### config.mk
export PLATFORM = asap7
export DESIGN_NAME = apb_initiator
export DESIGN_NICKNAME = d
export VERILOG_FILES = /design/src/rtl/uart_apb_pkg.sv /design/src/rtl/apb_wait_timer.sv /design/src/rtl/apb_initiator.sv
export SDC_FILE = /design/constraint.sdc
export NUM_CORES = 1
export LEC_CHECK = 0
export ABC_AREA = 1
export BUFFER_PORTS_ARGS = -buffer_cell BUFx2_ASAP7_75t_R
export CAP_MARGIN = 20
export CORE_ASPECT_RATIO = 0.9
export CORE_MARGIN = 1
export CORE_UTILIZATION = 40
export CORNER = BC
export CTS_BUF_LIST = BUFx8_ASAP7_75t_R
export CTS_CLUSTER_DIAMETER = 8
export DETAILED_ROUTE_END_ITERATION = 7
export GPL_TIMING_DRIVEN = 0
export PLACE_DENSITY = 0.66
export SETUP_SLACK_MARGIN = 10.0
export SYNTH_ARGS = -nofsm -noshare
export SYNTH_HDL_FRONTEND = slang
export SYNTH_SLANG_ARGS = --single-unit
### constraint.sdc
# times in ps, capacitances in fF
create_clock -name clk -period 195 [get_ports clk]
set_input_delay 19.5 -clock clk [delete_from_list [all_inputs] [get_ports clk]]
set_output_delay 19.5 -clock clk [all_outputs]
set_load 1 [all_outputs]
### src/rtl/uart_apb_pkg.sv
// Shared definitions for the UART APB register path: FSM states, UART
// register map and default bus widths used by apb_initiator and its timer.
package uart_apb_pkg;

   localparam int unsigned APB_ADDR_W      = 8;
   localparam int unsigned APB_DATA_W      = 8;
   localparam int unsigned APB_TIMEOUT_CYC = 16;

   typedef enum logic [1:0] {
      IDLE   = 2'd0,
      SETUP  = 2'd1,
      ACCESS = 2'd2,
      RESP   = 2'd3
   } apb_state_e;

   // UART register slave address map
   localparam logic [7:0] UART_ADDR_BAUD    = 8'h00;
   localparam logic [7:0] UART_ADDR_TXDATA  = 8'h01;
   localparam logic [7:0] UART_ADDR_TXEN    = 8'h02;
   localparam logic [7:0] UART_ADDR_RXVALID = 8'h04;
   localparam logic [7:0] UART_ADDR_RXDATA  = 8'h05;

   // Width of a counter that must hold 0..n; never narrower than one bit
   function automatic int unsigned cnt_width(input int unsigned n);
      int unsigned w;
      w = $clog2(n + 1);
      return (w < 1) ? 1 : w;
   endfunction

endpackage

### src/rtl/apb_wait_timer.sv
// Wait-state timer for the APB ACCESS phase. clear_i zeroes the count,
// enable_i advances it (saturating), expired_o flags the last permitted
// ACCESS cycle. TIMEOUT_CYC = 0 disables expiry entirely.
module apb_wait_timer
   import uart_apb_pkg::*;
#(
   parameter int unsigned TIMEOUT_CYC = APB_TIMEOUT_CYC
) (
   input  logic clk,
   input  logic rst,
   input  logic clear_i,
   input  logic enable_i,
   output logic expired_o
);

   localparam int unsigned CW   = cnt_width(TIMEOUT_CYC);
   localparam int unsigned LASTI = (TIMEOUT_CYC == 0) ? 0 : TIMEOUT_CYC - 1;
   localparam logic [CW-1:0] LAST = CW'(LASTI);

   logic [CW-1:0] cnt_q, cnt_d;

   // next count: clear has priority, increment saturates at all-ones
   always_comb begin
      cnt_d = cnt_q;
      if (clear_i) begin
         cnt_d = '0;
      end else if (enable_i && (cnt_q != '1)) begin
         cnt_d = cnt_q + 1'b1;
      end
   end

   // count register with synchronous reset
   always_ff @(posedge clk) begin
      if (rst) begin
         cnt_q <= '0;
      end else begin
         cnt_q <= cnt_d;
      end
   end

   assign expired_o = (TIMEOUT_CYC != 0) && (cnt_q == LAST);

endmodule

### src/rtl/apb_initiator.sv
// APB3 initiator: converts a command/response handshake into one
// SETUP/ACCESS transfer at a time, with a bounded wait-state timeout.
// Optional macro APB_PSLVERR_EN adds the pslverr input and reports it
// through rsp_err; without it rsp_err signals only a timeout.
module apb_initiator
   import uart_apb_pkg::*;
#(
   parameter int unsigned ADDR_W      = APB_ADDR_W,
   parameter int unsigned DATA_W      = APB_DATA_W,
   parameter int unsigned TIMEOUT_CYC = APB_TIMEOUT_CYC
) (
   input  logic              clk,
   input  logic              rst,
   input  logic              cmd_valid,
   output logic              cmd_ready,
   input  logic              cmd_write,
   input  logic [ADDR_W-1:0] cmd_addr,
   input  logic [DATA_W-1:0] cmd_wdata,
   output logic              rsp_valid,
   input  logic              rsp_ready,
   output logic [DATA_W-1:0] rsp_rdata,
   output logic              rsp_err,
   output logic              psel,
   output logic              penable,
   output logic              pwrite,
   output logic [ADDR_W-1:0] paddr,
   output logic [DATA_W-1:0] pwdata,
   input  logic [DATA_W-1:0] prdata,
   input  logic              pready
`ifdef APB_PSLVERR_EN
   ,
   input  logic              pslverr
`endif
);

   apb_state_e        state_q, state_d;
   logic              psel_q, psel_d;
   logic              penable_q, penable_d;
   logic              pwrite_q, pwrite_d;
   logic [ADDR_W-1:0] paddr_q, paddr_d;
   logic [DATA_W-1:0] pwdata_q, pwdata_d;
   logic              rsp_valid_q, rsp_valid_d;
   logic [DATA_W-1:0] rsp_rdata_q, rsp_rdata_d;
   logic              rsp_err_q, rsp_err_d;
   logic              tmr_clear, tmr_enable, tmr_expired;

   apb_wait_timer #(
      .TIMEOUT_CYC(TIMEOUT_CYC)
   ) u_wait_timer (
      .clk      (clk),
      .rst      (rst),
      .clear_i  (tmr_clear),
      .enable_i (tmr_enable),
      .expired_o(tmr_expired)
   );

   // next-state and registered-output decode for the transfer FSM
   always_comb begin
      state_d     = state_q;
      psel_d      = psel_q;
      penable_d   = penable_q;
      pwrite_d    = pwrite_q;
      paddr_d     = paddr_q;
      pwdata_d    = pwdata_q;
      rsp_valid_d = rsp_valid_q;
      rsp_rdata_d = rsp_rdata_q;
      rsp_err_d   = rsp_err_q;
      tmr_clear   = 1'b0;
      tmr_enable  = 1'b0;
      unique case (state_q)
         IDLE: begin
            if (cmd_valid) begin
               pwrite_d = cmd_write;
               paddr_d  = cmd_addr;
               pwdata_d = cmd_wdata;
               psel_d   = 1'b1;
               state_d  = SETUP;
            end
         end
         SETUP: begin
            penable_d = 1'b1;
            tmr_clear = 1'b1;
            state_d   = ACCESS;
         end
         ACCESS: begin
            // pready is checked before expiry so a late ready still succeeds
            if (pready) begin
               psel_d      = 1'b0;
               penable_d   = 1'b0;
               rsp_rdata_d = pwrite_q ? '0 : prdata;
`ifdef APB_PSLVERR_EN
               rsp_err_d   = pslverr;
`else
               rsp_err_d   = 1'b0;
`endif
               rsp_valid_d = 1'b1;
               state_d     = RESP;
            end else if (tmr_expired) begin
               psel_d      = 1'b0;
               penable_d   = 1'b0;
               rsp_rdata_d = '0;
               rsp_err_d   = 1'b1;
               rsp_valid_d = 1'b1;
               state_d     = RESP;
            end else begin
               tmr_enable = 1'b1;
            end
         end
         RESP: begin
            if (rsp_ready) begin
               rsp_valid_d = 1'b0;
               state_d     = IDLE;
            end
         end
         default: begin
            state_d = IDLE;
         end
      endcase
   end

   // state and output registers, synchronous reset
   always_ff @(posedge clk) begin
      if (rst) begin
         state_q     <= IDLE;
         psel_q      <= 1'b0;
         penable_q   <= 1'b0;
         pwrite_q    <= 1'b0;
         paddr_q     <= '0;
         pwdata_q    <= '0;
         rsp_valid_q <= 1'b0;
         rsp_rdata_q <= '0;
         rsp_err_q   <= 1'b0;
      end else begin
         state_q     <= state_d;
         psel_q      <= psel_d;
         penable_q   <= penable_d;
         pwrite_q    <= pwrite_d;
         paddr_q     <= paddr_d;
         pwdata_q    <= pwdata_d;
         rsp_valid_q <= rsp_valid_d;
         rsp_rdata_q <= rsp_rdata_d;
         rsp_err_q   <= rsp_err_d;
      end
   end

   assign cmd_ready = (state_q == IDLE);
   assign psel      = psel_q;
   assign penable   = penable_q;
   assign pwrite    = pwrite_q;
   assign paddr     = paddr_q;
   assign pwdata    = pwdata_q;
   assign rsp_valid = rsp_valid_q;
   assign rsp_rdata = rsp_rdata_q;
   assign rsp_err   = rsp_err_q;

endmodule

==> results of run 1 <==
layout make-up:
type                            instances  area, sq um  share of cell area [%]
Inverter                               40         1.76                    5.38
Multi-Input combinational cell        105         11.3                    34.3
Clock buffer                            5        0.875                    2.67
Buffer                                 11         1.15                    3.51
Clock inverter                          3        0.219                   0.666
Tap cell                               54         1.57                    4.80
Timing Repair Buffer                   75         5.47                    16.7
Sequential cell                        36         10.5                    32.0
worst min-delay path by stage:
stage                      startpoint                      end  slack [ps]
after floorplan           cmd_addr[3]    paddr[3]$_SDFFE_PP0P_          25
after global placement    cmd_addr[6]    paddr[6]$_SDFFE_PP0P_          36
after detailed placement  cmd_addr[6]    paddr[6]$_SDFFE_PP0P_          37
after CTS                   rsp_ready  state_q[0]$_SDFFE_PP0P_           5
after global routing        rsp_ready  state_q[0]$_SDFFE_PP0P_           5
final                       rsp_ready  state_q[0]$_SDFFE_PP0P_           5
cell families (layout without fill, tap and decap cells):
logic type / Yosys count / in the layout
flip-flops: 36 / 36
buffers and inverters: 51 / 134
AO/OA/AOI/OAI: 56 / 56
AND/OR/NAND/NOR: 49 / 49
stage by stage:
step	instances	hold WS [ps]
floorplan	192	25.1
global placement	303	36.5
detailed placement	303	36.6
CTS	329	4.87
global route	329	5.31
finish	329	4.94
synthesized netlist by cell type:
cell type  number
DFFHQNx1       36
AOI21x1        15
NOR2x2          3
AND2x2          6
NAND3x1         8
NOR2x1          3
BUFx3           3
OAI21x1         7
INVx2           1
BUFx12f         1
NOR3x1          1
BUFx2           5
BUFx6f          1
INVx1          39
NAND2x1        14
BUFx4f          1
NAND2x2         2
AND3x1         10
OR3x1           2
OA21x2         34
routing by layer:
layer / up-vias / share of wire [%] / global-route usage [%]
M1: 765 / - / -
M2: 851 / 42 / 12.7
M3: 94 / 42 / 10.7
M4: 26 / 11 / 3.79
M5: 0 / 4.3 / 2.08
M6: 0 / 0 / 0
M7: - / 0 / 0
state kept, by name, indices dropped and copies added (netlist names):
name and count:
paddr 8, penable 1, psel 1, pwdata 8, pwrite 1, rsp_err 1
rsp_rdata 8, rsp_valid 1, state_q 2, u_wait_timer.cnt_q 5
layout by cell type, fill, tap and decap left out, drive strengths merged:
master / instances
DFFHQN: 36
INV: 43
NOR3: 1
NOR2: 6
NAND3: 8
BUF: 91
OAI21: 7
AND3: 10
AND2: 6
AOI21: 15
OA21: 34
OR3: 2
NAND2: 16
critical path: stages (launching register included):
cell and delay [ps]:
DFFHQNx1 52, NOR2x2 16, NAND2x2 13, OAI21x1 10, BUFx6f 19, NAND2x2 18
BUFx12f 20, NAND2x1 8, AOI21x1 9
power by group:
part	total [uW]	leakage [uW]	switching (uW)	internal, uW
clock	230	0.000908	106	124
combinational	169	0.0132	81.5	87.7
sequential	317	0.00585	7.36	310
total	716	0.0200	195	521
what timing repair did:
action                    in CTS  in global routing
gates resized for setup        0                  0
hold buffers                  18                  0
hold endpoints to repair      21                  0
==> reports/metrics.csv, run 1 <==
stage;metric;value;unit
synthesis;number of synthesized register bits;36;
final_layout;Layout area overhead;33.0;%
cts;CTS max path bufs;2;
cts;H-tree Lvls;2;
setup_path;flop-to-flop setup slack;17;ps
final_layout;Layout Nets;304;
synthesis;register area share after synthesis;42.5;%
detailed_routing;Residual DRC;0;
sta;crit share post-route;91.3;%
sta;final hold vios;0;
synthesis;cell taking the most area after synthesis;DFFHQNx1;
sta;RSZ-0062 raised after global routing;no;
global_routing;aggregate global-route resource usage;5.95;%
detailed_routing;final WL;438;microns
synthesis;simple-gate share of the synthesized area;21.2;%
detailed_routing;Iter 0 DRT Violations;12;
global_routing;first-pass GRT wire length;761;microns
hold_path;worst hold path class;primary input to flip-flop;
sta;Worst Setup Slack, final;17.0;ps
sta;Slew headroom;84.3;%
cts;Skew-Pair Late Insertion Delay;36;ps
cts;number of setup buffers added after CTS;0;
outcome;status;completed;
setup_path;Crit Path Category;flip-flop to flip-flop;
sta;Max Fclk;5620;MHz
synthesis;post-synthesis adder-cell area fraction;0;%
final_layout;design area;32.8;sq um
setup_path;Worst Setup EP;rsp_rdata[5]$_SDFFE_PP0P_;
final_layout;diodes inserted;0;
pwr;Power Density;21800;nW/um^2
pwr;total power;716;uW
placement;DP Area;30.4;sq um
synthesis;Compound-Gate Fraction of Synth Area;24.5;%
global_routing;grt ovf;0;
setup_path;worst path arrival time;203;ps
setup_path;Worst EP required;220;ps
floorplanning;core region area;59.8;sq um
sta;Worst Tran Pin Value;50.1;ps
synthesis;largest family of logic cells by synthesized area;compound AO/OA/AOI/OAI gates;
detailed_routing;wire per inst;1.33;microns
sta;final setup vio count;0;
synthesis;syn nets;222;
cts;clock sinks;36;
floorplanning;Die Span Y;9.45;microns
synthesis;xor/xnor cell area share of the yosys netlist;0;%
synthesis;synth unique cells;20;
setup_path;CP Launch Point;u_wait_timer.cnt_q[2]$_SDFFE_PP0P_;
detailed_routing;M2 Routed Length;186;microns
global_routing;largest net degree at the start of global routing;13;
final_layout;share of layout cells above drive strength 1;50.9;%
cts;CTS root buf;BUFx8;
detailed_routing;DR WL M3;182;microns
setup_path;Setup crit end kind;flip-flop;
sta;sum of negative setup slack;0;ps
detailed_routing;DR vias;1736;
synthesis;top cells by area, synth;DFFHQNx1 43%, OA21x2 14%, AOI21x1 7.1%;
cts;CTS tree;built;
detailed_routing;post-route ant nets;0;
synthesis;synthesized cell area;24.7;sq um
setup_path;crit path max fanout;10;
cts;CTS buffer count;5;
cts;CTS clk-pin slew, worst paths;12;ps
pwr;Lkg Pwr;0.0200;uW
synthesis;Yosys top cell area share;42.5;%
sta;Slew Viols, Final;0;
floorplanning;initial core utilization;41.3;%
global_routing;number of global-route vias before repair;1797;
setup_path;FF-to-FF End;rsp_rdata[5]$_SDFFE_PP0P_;
setup_path;reg2reg start;u_wait_timer.cnt_q[2]$_SDFFE_PP0P_;
placement;Placer Congestion;0.514;
hold_path;hold depth;3;
synthesis;Mapped Cells;192;
final_layout;Fillers;329;
floorplanning;Die W;10.3;microns
sta;worst setup skew after layout;1.45;ps
detailed_routing;Pre-Repair DR Iteration Count;3;
pwr;Max VDD drop;6.39;mV
sta;post-layout min period;178;ps
run;Max-cap violations;0;
floorplanning;I/O Pins;60;
floorplanning;row count;27;
placement;hpwl dp;329;microns
floorplanning;die area;97.2;sq um
setup_path;crit start category;flip-flop;
synthesis;yosys warns;1;
detailed_routing;M4 Routed Length;50;microns
placement;pre-CTS WS;17.9;ps
detailed_routing;DR vias/cell;5.28;
final_layout;Final Core Density;54.8;%
placement;PortBufs;57;
synthesis;Synth Area per Inst;0.129;sq um
setup_path;Worst Reg-to-Reg Cells;8;
Note: power is estimated with default switching activity, not from simulation.
==> run 2, diff against run 1 <==
Settings changed: ABC_AREA 1 to default, BUFFER_PORTS_ARGS -buffer_cell BUFx2_ASAP7_75t_R to default, DONT_BUFFER_PORTS from default to 1, PLACE_DENSITY 0.66 to default.
Clock period 195 ps to 170 ps, I/O delays scaled along.
==> run 2 against run 1 <==
  * Total power increased by 5.9%
  * Die area decreased by 8.8%
  * Maximum frequency increased by 14%
  * Non-clock buffer count decreased by 35
==> reports/metrics.csv, run 2 <==
stage;metric;value;unit;change
synthesis;yosys warns;1;;unchanged
sta;sum of negative setup slack;0;ps;unchanged
setup_path;Crit-path slowest cell;DFFHQNx1;;unchanged
global_routing;number of global-route vias before repair;1598;;was 1797
pwr;P_int;559;uW;was 521 uW
setup_path;Crit Path Category;flip-flop to flip-flop;;unchanged
global_routing;aggregate global-route resource usage;6.68;%;was 5.95%
sta;Hold WS;1.42;ps;was 4.94 ps
hold_path;worst hold path startpoint;cmd_addr[3];;was rsp_ready
setup_path;Worst Reg-to-Reg Cells;4;;was 8
synthesis;syn nets;194;;was 222
final_layout;footprint of the multi-input gates;9.00;sq um;was 11.3 sq um
detailed_routing;DR vias;1596;;was 1736
sta;Max Fclk;6380;MHz;was 5620 MHz
hold_path;hold depth;2;;was 3
sta;Slew headroom;87.0;%;was 84.3%
cts;CTS tree;built;;unchanged
pwr;Max VDD drop;6.25;mV;was 6.39 mV
sta;final setup vio count;0;;unchanged
cts;H-tree Lvls;2;;unchanged
synthesis;Commonest cells post-synth;36 x DFFHQNx1, 36 x INVx1, 20 x NAND2x1;;was 39 x INVx1, 36 x DFFHQNx1, 34 x OA21x2
final_layout;share of layout cells above drive strength 1;42.3;%;was 50.9%
final_layout;Fillers;269;;was 329
detailed_routing;Residual DRC;0;;unchanged
global_routing;grt ovf;0;;unchanged
synthesis;cell taking the most area after synthesis;DFFHQNx1;;unchanged
cts;CTS max path bufs;2;;unchanged
detailed_routing;DR vias/cell;6.07;;was 5.28
detailed_routing;Iter 0 DRT Violations;38;;was 12
setup_path;FF-to-FF End;rsp_rdata[5]$_SDFFE_PP0P_;;unchanged
synthesis;synthesized cell area;22.0;sq um;was 24.7 sq um
synthesis;synth unique cells;25;;was 20
cts;CTS root buf;BUFx8;;unchanged
floorplanning;Die W;9.81;microns;was 10.3 microns
final_layout;most frequent cells in the layout;46 x BUFx2, 35 x INVx1, 35 x DFFHQNx1;;was 80 x BUFx2, 39 x INVx1, 36 x DFFHQNx1
run;Max-cap violations;0;;unchanged
synthesis;top cells by area, synth;DFFHQNx1 48%, OA211x2 10%, NAND2x1 8.0%;;was DFFHQNx1 43%, OA21x2 14%, AOI21x1 7.1%
setup_path;crit path max fanout;10;;unchanged
placement;Placer Congestion;0.510;;was 0.514
pwr;clock network power share;34.3;%;was 32.1%
placement;PortBufs;0;;was 57
sta;crit share post-route;92.2;%;was 91.3%
cts;CTS clk-pin slew, worst paths;12;ps;about the same
cts;CTS buffer count;5;;unchanged
pwr;Power Density;27500;nW/um^2;was 21800 nW/um^2
sta;Worst Tran Pin Value;41.6;ps;was 50.1 ps
setup_path;Worst EP required;204;ps;was 220 ps
floorplanning;row count;25;;was 27
synthesis;register area share after synthesis;47.8;%;was 42.5%
pwr;total power;759;uW;was 716 uW
setup_path;Setup crit end kind;flip-flop;;unchanged
outcome;status;completed;;unchanged
synthesis;number of synthesized register bits;36;;unchanged
synthesis;Yosys top cell area share;47.8;%;was 42.5%
setup_path;critical-path cell list;OR3x1 > OR5x1 > BUFx3 > AO32x1;;was NOR2x2 > NAND2x2 > OAI21x1 > BUFx6f > NAND2x2 > BUFx12f > NAND2x1 > AOI21x1
final_layout;Layout Nets;242;;was 304
detailed_routing;final WL;455;microns;was 438 microns
sta;Slew Viols, Final;0;;unchanged
setup_path;crit start category;flip-flop;;unchanged
synthesis;ys flop type;DFFHQNx1;;unchanged
setup_path;reg2reg start;u_wait_timer.cnt_q[3]$_SDFFE_PP0P_;;was u_wait_timer.cnt_q[2]$_SDFFE_PP0P_
synthesis;Synth Area per Inst;0.134;sq um;was 0.129 sq um
detailed_routing;wire per inst;1.73;microns;was 1.33 microns
global_routing;first-pass GRT wire length;741;microns;was 761 microns
floorplanning;die area;88.6;sq um;was 97.2 sq um
placement;pre-CTS WS;8.98;ps;was 17.9 ps
sta;RSZ-0062 raised after global routing;no;;unchanged
pwr;sw frac;26.3;%;was 27.2%
final_layout;Layout area overhead;25.4;%;was 33.0%
detailed_routing;Pre-Repair DR Iteration Count;3;;unchanged
final_layout;diodes inserted;0;;unchanged
final_layout;commonest non-fill, non-tap cell in the layout;BUFx2;;unchanged
pwr;combinational power share;16.8;%;was 23.6%
pwr;Psw;200;uW;was 195 uW
placement;hpwl dp;329;microns;about the same
pwr;Lkg Pwr;0.0159;uW;was 0.0200 uW
setup_path;flop-to-flop setup slack;13;ps;was 17 ps
sta;Worst Setup Slack, final;13.3;ps;was 17.0 ps
floorplanning;core region area;52.5;sq um;was 59.8 sq um
synthesis;Mapped Cells;164;;was 192
cts;clock sinks;36;;unchanged
floorplanning;I/O Pins;60;;unchanged
sta;post-layout min period;157;ps;was 178 ps
cts;Skew-Pair Late Insertion Delay;36;ps;about the same
sta;worst setup skew after layout;1.69;ps;was 1.45 ps
setup_path;Slowest Stage Delay on Critical Path;51;ps;was 52 ps
pwr;share of power burned in registers;48.9;%;was 44.3%
hold_path;worst hold path class;primary input to flip-flop;;unchanged
floorplanning;Die Span Y;9.03;microns;was 9.45 microns
synthesis;Post-synth ARST share;0;%;unchanged
detailed_routing;post-route ant nets;0;;unchanged
sta;final hold vios;0;;unchanged
global_routing;largest net degree at the start of global routing;13;;unchanged
final_layout;register area;10.5;sq um;about the same
floorplanning;initial core utilization;41.9;%;was 41.3%
setup_path;worst path arrival time;191;ps;was 203 ps
hold_path;Hold Path Sink;paddr[3]$_SDFFE_PP0P_;;was state_q[0]$_SDFFE_PP0P_
==> run 2: stage by stage <==
stage / instance area [sq um] / instances / utilization (%)
floorplan: 22.0 / 164 / -
CTS: 27.4 / 262 / 52.3
detailed placement: 23.4 / 214 / 44.6
global placement: 23.4 / 214 / 44.6
global route: 27.6 / 263 / 52.5
finish: 27.6 / 263 / 52.5
==> run 2: logic make-up (layout without fill, tap and decap cells) <==
logic type             after synthesis  count (layout)  share of synthesized area (%)
buffers and inverters               47              96                           11.3
flip-flops                          36              36                           47.8
AO/OA/AOI/OAI                       38              38                           21.3
AND/OR/NAND/NOR                     43              43                           19.6
==> run 2: how the worst max path moves through the flow <==
stage	from	slack, ps	endpoint
floorplan	u_wait_timer.cnt_q[3]$_SDFFE_PP0P_	17	penable$_SDFFE_PP0P_
global placement	u_wait_timer.cnt_q[3]$_SDFFE_PP0P_	11	rsp_rdata[4]$_SDFFE_PP0P_
detailed placement	u_wait_timer.cnt_q[3]$_SDFFE_PP0P_	9	rsp_rdata[0]$_SDFFE_PP0P_
CTS	state_q[1]$_SDFFE_PP0P_	14	psel$_SDFFE_PP0P_
global route	state_q[0]$_SDFFE_PP0P_	11	rsp_rdata[0]$_SDFFE_PP0P_
finish	u_wait_timer.cnt_q[3]$_SDFFE_PP0P_	13	rsp_rdata[5]$_SDFFE_PP0P_
==> run 2: layout make-up <==
cell class | instances | share of cell area [%]
well taps | 50 | 5.29
clock buffers | 5 | 3.17
plain buffers | 10 | 3.12
multi-input cells | 81 | 32.6
repair buffers | 41 | 10.8
clock inverters | 3 | 0.794
inverters | 37 | 5.98
flip-flops and latches | 36 | 38.1
==> run 2: power groups by stage <==
| stage | clock (uW) | combinational [uW] | sequential, uW |
|---|---|---|---|
| 2_1_floorplan | 0 | 93.5 | 378 |
| 3_3_place_gp | 0 | 103 | 380 |
| 3_5_place_dp | 0 | 105 | 380 |
| 4_1_cts | 264 | 127 | 370 |
| 5_1_grt | 273 | 135 | 372 |
| 6_report | 260 | 128 | 371 |
==> run 2: critical path, delay by kind of cell, from the launching register on <==
family	cells	cell delay, ps
simple gates	2	60
compound gates	1	23
flops	1	51
buf+inv	1	19
==> run 2: layer usage <==
layer / global-route usage, % / up-vias / share of wire [%] / wire [microns]
M7: 0 / - / 0 / 0
M6: 0 / 0 / 0 / 0
M5: 3.35 / 0 / 5.7 / 26
M4: 3.05 / 35 / 11 / 48
M3: 11.8 / 100 / 42 / 193
M2: 14.6 / 809 / 41 / 186
M1: - / 652 / - / -
==> run 2: repair_timing <==
| action | 4_1_cts | 5_1_grt |
|---|---|---|
| gates resized for setup | 0 | 3 |
| setup endpoints to repair | 0 | 7 |
| setup buffers | 0 | 0 |
| hold buffers | 40 | 1 |
| hold endpoints to repair | 30 | 1 |
